File: src/rtl/imem_responder_if.sv
// rtl/imem_responder_if.sv - fetch request/response bundle between fetch unit and instruction memory
interface imem_responder_if #(
   parameter int ADDR_W  = 8,
   parameter int INSTR_W = 9
);
   logic               req_valid;
   logic [ADDR_W-1:0]  req_addr;
   logic               req_ready;
   logic               flush;
   logic               rsp_valid;
   logic               rsp_ready;
   logic [INSTR_W-1:0] rsp_instr;
   logic [ADDR_W-1:0]  rsp_addr;

   modport master (
      output req_valid, req_addr, flush, rsp_ready,
      input  req_ready, rsp_valid, rsp_instr, rsp_addr
   );

   modport slave (
      input  req_valid, req_addr, flush, rsp_ready,
      output req_ready, rsp_valid, rsp_instr, rsp_addr
   );
endinterface

File: src/rtl/imem_responder.sv
// rtl/imem_responder.sv - single-outstanding instruction memory responder with fixed read latency
module imem_responder #(
   parameter int ADDR_W  = 8,
   parameter int INSTR_W = 9,
   parameter int LATENCY = 2
) (
   input  logic               f_clk,
   input  logic               rst_n,
   imem_responder_if.slave    fetch,
   input  logic               load_en,
   input  logic [ADDR_W-1:0]  load_addr,
   input  logic [INSTR_W-1:0] load_data,
   output logic               busy
);
   typedef enum logic [1:0] {
      IDLE = 2'd0,
      READ = 2'd1,
      RESP = 2'd2
   } state_t;

   localparam logic [3:0] LOAD_CNT = 4'(LATENCY - 1);

   state_t             state;
   state_t             state_next;
   logic [3:0]         cnt;
   logic [ADDR_W-1:0]  addr_q;
   logic [INSTR_W-1:0] rsp_instr_q;
   logic [ADDR_W-1:0]  rsp_addr_q;
   logic               req_ready;
   logic               accept;
   logic               capture;
   logic [ADDR_W-1:0]  cap_addr;
   logic [INSTR_W-1:0] cap_data;

   logic [INSTR_W-1:0] mem [2**ADDR_W];

   // Image storage is deliberately outside the reset domain so a reset keeps the program.
   always_ff @(posedge f_clk) begin
      if (load_en) begin
         mem[load_addr] <= load_data;
      end
   end

   assign accept  = fetch.req_valid & req_ready;
   assign capture = (state != RESP) && (state_next == RESP);

   // With LATENCY==1 the capture edge is the accept edge, so read from the live address.
   assign cap_addr = (state == IDLE) ? fetch.req_addr : addr_q;
   assign cap_data = (load_en && (load_addr == cap_addr)) ? load_data : mem[cap_addr];

   always_ff @(posedge f_clk or negedge rst_n) begin
      if (!rst_n) begin
         state <= IDLE;
      end else begin
         state <= state_next;
      end
   end

   always_comb begin
      state_next = state;
      case (state)
         IDLE: begin
            if (accept) begin
               state_next = (LATENCY == 1) ? RESP : READ;
            end
         end
         READ: begin
            if (fetch.flush) begin
               state_next = IDLE;
            end else if (cnt == 4'd1) begin
               state_next = RESP;
            end
         end
         RESP: begin
            if (fetch.flush || fetch.rsp_ready) begin
               state_next = IDLE;
            end
         end
         default: state_next = IDLE;
      endcase
   end

   always_comb begin
      req_ready       = (state == IDLE) & ~fetch.flush & ~load_en & rst_n;
      fetch.req_ready = req_ready;
      fetch.rsp_valid = (state == RESP);
      busy            = (state != IDLE);
   end

   always_ff @(posedge f_clk or negedge rst_n) begin
      if (!rst_n) begin
         cnt         <= 4'd0;
         addr_q      <= '0;
         rsp_instr_q <= '0;
         rsp_addr_q  <= '0;
      end else begin
         if (accept) begin
            addr_q <= fetch.req_addr;
            cnt    <= LOAD_CNT;
         end else if (state == READ) begin
            cnt <= (state_next == READ) ? cnt - 4'd1 : 4'd0;
         end
         if (capture) begin
            rsp_instr_q <= cap_data;
            rsp_addr_q  <= cap_addr;
         end
      end
   end

   assign fetch.rsp_instr = rsp_instr_q;
   assign fetch.rsp_addr  = rsp_addr_q;
endmodule

File: src/flat_wrapper.sv
// flat-port wrapper written by rule: the top's interface ports become plain ports
module imem_responder_flat 
#(
   parameter int ADDR_W  = 8,
   parameter int INSTR_W = 9,
   parameter int LATENCY = 2
)
  (f_clk, rst_n, load_en, load_addr, load_data, busy, fetch_req_valid, fetch_req_addr, fetch_flush, fetch_rsp_ready, fetch_req_ready, fetch_rsp_valid, fetch_rsp_instr, fetch_rsp_addr);
  imem_responder_if #(.ADDR_W(ADDR_W), .INSTR_W(INSTR_W)) fetch_i ();
  input  logic f_clk;
  input  logic rst_n;
  input  logic load_en;
  input  logic [ADDR_W-1:0] load_addr;
  input  logic [INSTR_W-1:0] load_data;
  output logic busy;
  input wire logic [$bits(fetch_i.req_valid)-1:0] fetch_req_valid;
  input wire logic [$bits(fetch_i.req_addr)-1:0] fetch_req_addr;
  input wire logic [$bits(fetch_i.flush)-1:0] fetch_flush;
  input wire logic [$bits(fetch_i.rsp_ready)-1:0] fetch_rsp_ready;
  output wire logic [$bits(fetch_i.req_ready)-1:0] fetch_req_ready;
  output wire logic [$bits(fetch_i.rsp_valid)-1:0] fetch_rsp_valid;
  output wire logic [$bits(fetch_i.rsp_instr)-1:0] fetch_rsp_instr;
  output wire logic [$bits(fetch_i.rsp_addr)-1:0] fetch_rsp_addr;
  assign fetch_i.req_valid = fetch_req_valid;
  assign fetch_i.req_addr = fetch_req_addr;
  assign fetch_i.flush = fetch_flush;
  assign fetch_i.rsp_ready = fetch_rsp_ready;
  assign fetch_req_ready = fetch_i.req_ready;
  assign fetch_rsp_valid = fetch_i.rsp_valid;
  assign fetch_rsp_instr = fetch_i.rsp_instr;
  assign fetch_rsp_addr = fetch_i.rsp_addr;
  imem_responder #(.ADDR_W(ADDR_W), .INSTR_W(INSTR_W), .LATENCY(LATENCY)) u_core (.f_clk(f_clk), .rst_n(rst_n), .fetch(fetch_i), .load_en(load_en), .load_addr(load_addr), .load_data(load_data), .busy(busy));
endmodule
File: config.mk
export PLATFORM = ihp-sg13g2
export DESIGN_NAME = imem_responder_flat
export DESIGN_NICKNAME = d
export VERILOG_FILES = /design/src/rtl/imem_responder_if.sv /design/src/rtl/imem_responder.sv /design/src/flat_wrapper.sv
export SDC_FILE = /design/constraint.sdc
export NUM_CORES = 2
export LEC_CHECK = 0
export BUFFER_PORTS_ARGS = -buffer_cell sg13g2_buf_2
export CAP_MARGIN = 20
export CELL_PAD_IN_SITES_DETAIL_PLACEMENT = 1
export CELL_PAD_IN_SITES_GLOBAL_PLACEMENT = 1
export CORE_ASPECT_RATIO = 0.6
export CORE_MARGIN = 22
export CORE_UTILIZATION = 55
export DETAILED_ROUTE_END_ITERATION = 8
export GPL_ROUTABILITY_DRIVEN = 0
export HOLD_SLACK_MARGIN = 0.1
export PLACE_DENSITY_LB_ADDON = 0.1
export RECOVER_POWER = 50
export SLEW_MARGIN = 20
export SYNTH_ARGS = -nofsm -noshare
export SYNTH_HDL_FRONTEND = slang
export SYNTH_SLANG_ARGS = --single-unit
File: constraint.sdc
create_clock -name f_clk -period 2.9 [get_ports f_clk]
set_input_delay 0.29 -clock f_clk [delete_from_list [all_inputs] [get_ports f_clk]]
set_output_delay 0.29 -clock f_clk [all_outputs]
set_load 0.03 [all_outputs]
File: ihp-sg13g2_excerpts/config.mk
# Excerpt of ihp-sg13g2/config.mk
# The design's config.mk overrides what is set with ?=.
export DONT_USE_CELLS += \
sg13g2_lgcp_1 \
sg13g2_sighold \
sg13g2_slgcp_1 \
sg13g2_dfrbp_2
export CORE_MARGIN ?= 17.5
export PLACE_DENSITY ?= 0.65
export MIN_ROUTING_LAYER    ?= Metal2
export MAX_ROUTING_LAYER    ?= Metal5
File: ihp-sg13g2_excerpts/tech.lef
# Excerpt of ihp-sg13g2/lef/sg13g2_tech.lef
LAYER Metal2
  TYPE ROUTING ;
  DIRECTION VERTICAL ;
  PITCH 0.48 ;
  WIDTH 0.20 ;
END Metal2
LAYER Metal3
  TYPE ROUTING ;
  DIRECTION HORIZONTAL ;
  PITCH 0.42 ;
  WIDTH 0.20 ;
END Metal3
LAYER Metal4
  TYPE ROUTING ;
  DIRECTION VERTICAL ;
  PITCH 0.48 ;
  WIDTH 0.20 ;
END Metal4
LAYER Metal5
  TYPE ROUTING ;
  DIRECTION HORIZONTAL ;
  PITCH 0.42 ;
  WIDTH 0.20 ;
END Metal5
# Excerpt of ihp-sg13g2/lef/sg13g2_stdcell.lef
SITE CoreSite
  CLASS CORE ;
  SIZE 0.48 BY 3.78 ;
END CoreSite
File: ihp-sg13g2_excerpts/setRC.tcl
# Excerpt of ihp-sg13g2/setRC.tcl
# kohm/um and pF/um, for estimates until the routed wires are extracted.
set_layer_rc -layer Metal2 -resistance 2.53519E-03 -capacitance 1.69121E-04
set_layer_rc -layer Metal3 -resistance 1.54329E-03 -capacitance 1.82832E-04
set_layer_rc -layer Metal4 -resistance 6.31424E-04 -capacitance 1.66454E-04
set_layer_rc -layer Metal5 -resistance 6.84051E-04 -capacitance 8.57431E-05
set_wire_rc -signal -resistance 2.07259E-03 -capacitance 1.73072E-04
set_wire_rc -clock -resistance 2.48603E-03 -capacitance 1.44812E-04
File: ihp-sg13g2_excerpts/cells.lib
/* An excerpt, not the whole library; the values are those that the flow read. Cells: for some kinds
   of gate, the type with the most instances after synthesis. It also covers part of the worst setup
   path after synthesis. Delay tables are given for some arcs of that path. Everything else is left
   out. */
/* ihp-sg13g2/lib/sg13g2_stdcell_typ_1p20V_25C.lib */
library (sg13g2_stdcell_typ_1p20V_25C) {
  delay_model : table_lookup;
  capacitive_load_unit (1,pf);
  leakage_power_unit : "1pW";
  time_unit : "1ns";
  voltage_unit : "1V";
  input_threshold_pct_fall : 50;
  input_threshold_pct_rise : 50;
  nom_temperature : 25;
  nom_voltage : 1.2;
  output_threshold_pct_fall : 50;
  output_threshold_pct_rise : 50;
  slew_lower_threshold_pct_fall : 20;
  slew_lower_threshold_pct_rise : 20;
  slew_upper_threshold_pct_fall : 80;
  slew_upper_threshold_pct_rise : 80;
  operating_conditions (sg13g2_stdcell_typ_1p20V_25C) {
    process : 1;
    temperature : 25;
    voltage : 1.2;
  }
  lu_table_template (TIMING_DELAY_7x7ds1) {
    variable_1 : input_net_transition;
    variable_2 : total_output_net_capacitance;
  }
  cell (sg13g2_buf_1) {
    area : 7.2576;
    pin (X) {
      direction : "output";
      function : "A";
      timing () {
        related_pin : "A";
        timing_sense : positive_unate;
        timing_type : combinational;
        cell_fall (TIMING_DELAY_7x7ds1) {
          index_1 ("0.0186, 0.0966, 0.174, 0.3294, 0.6408, 1.263, 2.5074");
          index_2 ("0.001, 0.0234, 0.039, 0.0648, 0.108, 0.18, 0.3");
          values ( \
            "0.0526983, 0.107891, 0.142774, 0.200168, 0.296146, 0.455843, 0.722237", \
            "0.0854813, 0.142136, 0.177085, 0.234525, 0.330515, 0.491617, 0.756459", \
            "0.105421, 0.163464, 0.198522, 0.256115, 0.352066, 0.511884, 0.778005", \
            "0.132725, 0.194589, 0.229552, 0.287209, 0.383192, 0.54323, 0.809102", \
            "0.16867, 0.237272, 0.27227, 0.32979, 0.425438, 0.585066, 0.851331", \
            "0.212305, 0.292907, 0.329177, 0.387075, 0.482603, 0.641712, 0.908017", \
            "0.262584, 0.362418, 0.402889, 0.463657, 0.559591, 0.719389, 0.985341" \
          );
        }
      }
    }
    pin (A) {
      direction : "input";
      capacitance : 0.00226339;
    }
  }
  cell (sg13g2_dfrbpq_1) {
    area : 48.9888;
    cell_leakage_power : 510.516;
    pin (Q) {
      direction : "output";
      function : "IQ";
    }
    pin (CLK) {
      direction : "input";
      capacitance : 0.00276968;
    }
    pin (D) {
      direction : "input";
      capacitance : 0.00141962;
    }
    pin (RESET_B) {
      direction : "input";
      capacitance : 0.00508666;
    }
    ff (IQ,IQN) {
      clear : "RESET_B'";
      clocked_on : "CLK";
      next_state : "D";
    }
  }
  cell (sg13g2_inv_1) {
    area : 5.4432;
    pin (Y) {
      direction : "output";
      function : "!(A)";
      timing () {
        related_pin : "A";
        timing_sense : negative_unate;
        timing_type : combinational;
        cell_fall (TIMING_DELAY_7x7ds1) {
          index_1 ("0.0186, 0.0966, 0.174, 0.3294, 0.6408, 1.263, 2.5074");
          index_2 ("0.001, 0.0234, 0.039, 0.0648, 0.108, 0.18, 0.3");
          values ( \
            "0.0198838, 0.0721482, 0.106608, 0.163526, 0.258838, 0.417664, 0.68239", \
            "0.0396842, 0.11785, 0.155482, 0.21366, 0.309006, 0.467732, 0.732414", \
            "0.0504068, 0.151895, 0.196172, 0.259858, 0.357974, 0.517016, 0.781368", \
            "0.0639681, 0.20284, 0.259958, 0.33725, 0.447722, 0.613551, 0.87889", \
            "0.0825663, 0.278092, 0.355484, 0.457674, 0.59548, 0.788178, 1.07181", \
            "0.10692, 0.382434, 0.493138, 0.633677, 0.820791, 1.06594, 1.40599", \
            "0.138582, 0.518518, 0.678865, 0.883179, 1.1421, 1.4823, 1.92415" \
          );
        }
      }
    }
    pin (A) {
      direction : "input";
      capacitance : 0.00286745;
    }
  }
  cell (sg13g2_mux2_1) {
    area : 18.144;
    cell_leakage_power : 246.339;
    pin (X) {
      direction : "output";
      function : "(!S*A0)+(S*A1)";
    }
    pin (A0) {
      direction : "input";
      capacitance : 0.00278055;
    }
    pin (A1) {
      direction : "input";
      capacitance : 0.00288461;
    }
    pin (S) {
      direction : "input";
      capacitance : 0.00505031;
    }
  }
  cell (sg13g2_nand2_1) {
    area : 7.2576;
    cell_leakage_power : 81.2456;
    pin (Y) {
      direction : "output";
      function : "!(A*B)";
      timing () {
        related_pin : "B";
        timing_sense : negative_unate;
        timing_type : combinational;
        cell_fall (TIMING_DELAY_7x7ds1) {
          index_1 ("0.0186, 0.0966, 0.174, 0.3294, 0.6408, 1.263, 2.5074");
          index_2 ("0.001, 0.0234, 0.039, 0.0648, 0.108, 0.18, 0.3");
          values ( \
            "0.0350609, 0.128175, 0.191859, 0.297118, 0.473446, 0.766725, 1.25585", \
            "0.0596944, 0.16506, 0.229528, 0.335047, 0.5114, 0.805367, 1.2942", \
            "0.0739712, 0.196359, 0.264002, 0.370969, 0.547623, 0.84148, 1.33094", \
            "0.0923331, 0.247586, 0.323694, 0.43819, 0.618674, 0.913244, 1.40263", \
            "0.116725, 0.327295, 0.421046, 0.55329, 0.750662, 1.05624, 1.54838", \
            "0.151386, 0.445147, 0.56843, 0.735453, 0.970356, 1.31214, 1.83084", \
            "0.202186, 0.606791, 0.781096, 1.00635, 1.30755, 1.72415, 2.31785" \
          );
        }
      }
    }
    pin (A) {
      direction : "input";
      capacitance : 0.00288593;
    }
    pin (B) {
      direction : "input";
      capacitance : 0.00297812;
    }
  }
  cell (sg13g2_nor2_1) {
    area : 7.2576;
    cell_leakage_power : 82.9235;
    pin (Y) {
      direction : "output";
      function : "!(A+B)";
    }
    pin (A) {
      direction : "input";
      capacitance : 0.00304068;
    }
    pin (B) {
      direction : "input";
      capacitance : 0.00291906;
    }
  }
}
# == Yosys cells after proc, flatten, opt, wreduce, memory -nomap -nowiden ==
# Memories as Yosys holds them, arrays and structs flattened. A register that Yosys moved wholly into a read port is not among the register bits.
# Cells that the tools add are included.
# word_totals
n_memories,1
in_bits,31
ff_bits,22
mem_bits_rw,2304
# op_classes
muxes,11
bitwise,6
reduce_logical,6
addsub,1
eq_ne,6
# mem_list
memory,words,width,read_ports,rd_clocked_by_memory_dff,wr,line_no,rtl
u_core.mem,256,9,1,1,1,imem_responder.sv:35,logic [INSTR_W-1:0] mem [2**ADDR_W];
# op_table
operator,count
two-way mux 4 bit,3
two-way mux 2 bit,4
two-way mux 8 bit,1
case mux 2 bit (3 select lines),1
bitwise AND 1 bit,4
"== test 2 x 1 -> 1 bit, second input constant",2
"== test 2 bit, second input constant",2
"== test 4 x 1 -> 1 bit, second input constant",1
nonzero test 2 bit,2
"subtractor 4 x 1 -> 4 bit, second input constant",1
logical NOT 2 bit,1
two-way mux 1 bit,2
"!= test 2 bit, second input constant",1
inverter 1 bit,2
logical AND 1 bit,1
logical NOT 1 bit,1
logical OR 1 bit,1

# == Longest topological paths before layout ==
# logic_depth
word_depth,11
depth_mapped,17

# == Worst setup path before layout ==
# OpenSTA, ideal clock, no wires.
# synth_timing
path_type,register to register
from,register u_core.state[0]
to,register u_core.cnt[2]
stages_incl_launch_ff,15
setup_slack_ps,1121
period_less_slack_ps,1779
setup_ps,118
arrival_time_ps,1661
path_buffers,6
path_cell_list,dfrbpq_1 nor2_2 buf_8 inv_8 buf_16 buf_8 buf_8 nor4_1 nand2_1 buf_2 and2_1 buf_1 nand2b_1 a22oi_1 inv_1
# synth_via
elab_chain_len,11
# synth_rtl
item,line_no,rtl
start: declaration,imem_responder.sv:23,state_t state;
start signal: assignment,imem_responder.sv:55,state <= state_next;
logical NOT 2 bit (*),imem_responder.sv:84,req_ready = (state == IDLE) & ~fetch.flush & ~load_en & rst_n;
bitwise AND 1 bit (*) (3 in series),imem_responder.sv:84,
via fetch_req_ready,flat_wrapper.sv:20,output wire logic [$bits(fetch_i.req_ready)-1:0] fetch_req_ready;
bitwise AND 1 bit (*),imem_responder.sv:44,assign accept = fetch.req_valid & req_ready;
two-way mux 2 bit,imem_responder.sv:63,if (accept) begin
case mux 2 bit (3 select lines),imem_responder.sv:61,case (state)
== test 2 x 1 -> 1 bit,imem_responder.sv:101,cnt <= (state_next == READ) ? cnt - 4'd1 : 4'd0;
two-way mux 4 bit,imem_responder.sv:101,
two-way mux 4 bit,imem_responder.sv:100,end else if (state == READ) begin
two-way mux 4 bit,imem_responder.sv:97,if (accept) begin
end signal: assignment,imem_responder.sv:101,
end: declaration,imem_responder.sv:25,logic [3:0] cnt;
# The timed path passes the listed nets; every way through them passes the cells marked *. The select of a mux whose other input is x is not followed.
# A chain may end at the register's enable or synchronous reset.

# == Final worst setup path ==
# layout_timing
from,input fetch_req_addr[2]
to,register u_core.rsp_instr_q[0] (netlist: u_core.fetch.rsp_instr[0]) (read register of u_core.mem)
# layout_via
elab_chain_len,1
# layout_rtl
item,line_no,rtl
start: declaration,flat_wrapper.sv:17,input wire logic [$bits(fetch_i.req_addr)-1:0] fetch_req_addr;
two-way mux 8 bit,imem_responder.sv:48,assign cap_addr = (state == IDLE) ? fetch.req_addr : addr_q;
end: declaration,imem_responder.sv:27,logic [INSTR_W-1:0] rsp_instr_q;
# Every way passes these cells.

# == Cells and area after synthesis, for the excerpt's cell types ==
# synth_cell_usage
cell_type,count,total_area_um2
mux2_1,2572,46666.4
dfrbpq_1,2335,114388.8
nand2_1,765,5552.1
nor2_1,376,2728.9
buf_1,367,2663.5
inv_1,146,794.7
other types (33),2002,32048.6
all cells,8563,204843.0

# == Cell delays on the worst setup path before layout ==
# OpenSTA, ideal clock, no wires.
# synth_launch
path_type,register to register
launch_clock_arrival_ns,0.0000
# synth_path_arcs
cell_type,arc,edges,input_transition_ns,output_load_pF,arc_delay_ns
dfrbpq_1,CLK->Q,rise->fall,0.0000,0.0116,0.1713
nor2_2,A->Y,fall->rise,0.0449,0.0087,0.0711
buf_8,A->X,rise->rise,0.0571,0.0371,0.0888
inv_8,A->Y,rise->fall,0.0334,0.0318,0.0291
buf_16,A->X,fall->fall,0.0209,0.0512,0.0731
buf_8,A->X,fall->fall,0.0256,0.0434,0.0813
buf_8,A->X,fall->fall,0.0319,0.0637,0.0915
nor4_1,D->Y,fall->rise,0.0394,0.0331,0.4616
nand2_1,B->Y,rise->fall,0.5975,0.0026,0.1276
buf_2,A->X,fall->fall,0.0942,0.0251,0.1293
and2_1,A->X,fall->fall,0.0523,0.0022,0.0740
buf_1,A->X,fall->fall,0.0196,0.0079,0.0702
nand2b_1,A_N->Y,fall->fall,0.0346,0.0030,0.0780
a22oi_1,A2->Y,fall->rise,0.0383,0.0029,0.0803
inv_1,A->Y,rise->fall,0.0689,0.0014,0.0340
# synth_path_end
arrival_time_ns,1.6612
required_ns,2.7819
setup_slack_ns,1.1207

==> results.md <==
- Status: finished, violations left
- Failing checks: max-fanout violations, negative setup slack
- WP data required: 3.23 ns
- Non-Filler Instances: 11800
- Max FO, Critical Path: 8
- Max VDD drop: 8800 uV
- DP HPWL: 441000 microns
- Die Height: 517 microns
- Die Width: 832 microns
- Die footprint: 430000 sq um
- Most numerous cell in the Yosys netlist: mux2_1
- Clk Tree Root Cell: buf_16
- Antenna Nets Post-Route: 0
- First-pass GRT wire length: 790000 microns
- Pwr dens: 355 nW/um^2
- Syn avg cell area: 23.9 sq um
- Final hold viol count: 0
- Register area share after synthesis: 55.8%
- Reg2reg setup slack: -0.10 ns
- Worst path slowest cell: dlygate4sd3_1
- Final setup vio count: 3
- Fmax achieved: 0.331 GHz
- Final Critical Period: 3.02 ns
- Antenna violations before repair: 12
- Leakage power: 8.54 uW
- IO buf count: 50
- Pwr Total: 85600 uW
- Iter 0 DRT Violations: 4950
- Final core utilization: 65.3%
- Area grow syn2layout: 17.8%
- Max-fanout violation count: 1
- CTS Buf Count: 365
- Worst-margin pin slew: 0.772 ns
- Fill count: 20200
- Max Buffers Root-to-Sink: 4
- Largest net degree at the start of global routing: 9
- Distinct cells, synth: 39
- Mapped Cells: 8563
- Worst-path clk slew: 0.03 ns
- Delay of the slowest critical-path stage: 0.46 ns
- GRT Total Usage: 16.7%
- Crit path cell chain: buf_2, dlygate4sd3_1, inv_1, mux2_2, buf_8, buf_4, buf_2, mux4_1, a22oi_1, nand4_1, a221oi_1, nor4_1, and4_1, a21o_1
- Post-route setup slack: -0.120 ns
- Clock skew: 0.0165 ns
- Fin. max-slew vios: 0
- Sink Count: 2335
- Period utilization: 104%
- Min-delay worst type: input pin to flip-flop
- Inst Count DP: 11400
- Synthesized area: 205000 sq um
- Maxcap violations: 0
- Vias/cell: 6.57
- Top-Level Pins: 51
- Data arrival, critical path: 3.35 ns
- CP Class: input pin to flip-flop
- Area of the core: 369000 sq um
- # DRC: 0
- Final WL: 575000 microns
- Remaining Overflow, GRT: 0
- Routed len/inst: 48.7 microns
- Share of the synthesized area in the top cell type: 55.8%
- DR vias: 77600
- Primary FF master, synth: dfrbpq_1
- Tapcells: 0
- Share of cells above drive strength 1: 7.43%
- Rows: 124
- Slew HR: 69.2%
- # nets final: 11800
- H-tree Lvls: 6
- Startpoint type of the worst setup path: input pin
- Initial DRT Pass Iterations: 5
- Vias in the first global route: 82700
- Synth top area cells: dfrbpq_1 (56%), mux2_1 (23%), mux4_1 (6.0%)
- Insertion delay to the later sink of the worst-skew pair: 0.45 ns
- Post-synth top area cell: dfrbpq_1
- #FFs+latches synth: 2335
- Most used cell, CP: buf_2
- Synth top cells by count: mux2_1 (2572), dfrbpq_1 (2335), nand2_1 (765)
- Syn. warnings: 1
- Crit. End Element: flip-flop
- Starting Density: 55.5%
- CTS tree: built
[metal layers]
| metal | vias up | wire [microns] | GRT usage (%) |
|---|---|---|---|
| Metal1 | 36600 | - | - |
| Metal2 | 38300 | 262000 | 35.4 |
| Metal3 | 2507 | 285000 | 30.1 |
| Metal4 | 190 | 24000 | 1.05 |
| Metal5 | - | 4930 | 0.467 |
[layout by cell type, fill, tap and decap left out, drive strengths merged, types with 73 or more instances in the layout]
master / count
a22oi: 73
a21oi: 79
inv: 148
dfrbpq: 2335
buf: 1863
nand3: 308
mux4: 321
nand2: 767
tiehi: 2304
mux2: 2573
o21ai: 233
nor2: 389
[logic make-up (layout without fill, tap and decap cells)]
logic type             after synthesis  count (layout)  share of synthesized area, %
multiplexers                      2894            2894                          28.8
flip-flops                        2335            2335                          55.8
AND/OR/NAND/NOR                   1747            1747                          7.00
buffers and inverters             1100            2026                          5.92
AO/OA/AOI/OAI                      477             477                          2.40
XOR/XNOR                             9               9                        0.0638
other                                1            2314                       0.00354
[per-stage QoR]
stage	setup TNS (ns)	instance area (sq um)	hold slack, ns	worst slack, ns
2_1_floorplan	0	222000	0.263	1.12
3_3_place_gp	-0.895	223000	0.274	-0.421
3_5_place_dp	-0.917	223000	0.276	-0.361
4_1_cts	-0.0469	241000	0.108	-0.0469
5_1_grt	-0.0983	241000	0.142	-0.0917
6_report	-0.134	241000	0.274	-0.120
[final cells by class]
type	instances	area, sq um	share of cell area, %
flip-flops and latches	2335	114000	47.4
multi-input cells	5127	78400	32.5
clock buffers	393	17800	7.39
tie cells	2304	16700	6.93
repair buffers	1485	13000	5.41
inverters	147	813	0.337
diodes	10	54.4	0.0226
clock inverters	1	5.44	0.00226
[critical path: cells and delay by family]
| family | cells | cell delay (ns) |
|---|---|---|
| AOI/OAI and AO/OA | 3 | 0.70 |
| buffers and inverters | 6 | 1.16 |
| muxes | 2 | 0.55 |
| and+or+nand+nor | 3 | 0.62 |
[repair_timing]
| item | CTS | global route |
|---|---|---|
| setup endpoints to repair | 8 | 9 |
| setup buffers | 2 | 5 |
| endpoints found under the hold margin | 29 | 0 |
| hold buffers | 15 | 0 |
| pin swaps | 6 | 17 |
| gates resized for setup | 25 | 40 |
[where the power goes]
| part | switching, uW | internal (uW) | total, uW |
|---|---|---|---|
| clock network | 10400 | 19700 | 30100 |
| logic | 5240 | 3660 | 8910 |
| registers | 707 | 45800 | 46500 |
| total | 16400 | 69200 | 85600 |
[sequential cells by signal, summed over array words and instances, names as in the netlist]
register	flops
u_core.fetch.rsp_addr	8
u_core.cnt	4
u_core.fetch.rsp_instr	9
u_core.mem	2304
u_core.state	2
u_core.addr_q	8
[worst paths after layout]
check,from,to,depth (start not counted)
min,load_data[7],u_core.mem[49][7],2
max,fetch_req_addr[2],u_core.fetch.rsp_instr[0],14
min in group asynchronous,rst_n,u_core.fetch.rsp_addr[4],2
max in group asynchronous,rst_n,u_core.fetch.rsp_instr[4],6
min reg2reg,u_core.fetch.rsp_addr[4],u_core.fetch.rsp_addr[4],2
max reg2reg,u_core.state[0],u_core.fetch.rsp_instr[0],11
No activity file was read; power rests on OpenSTA's default activity.
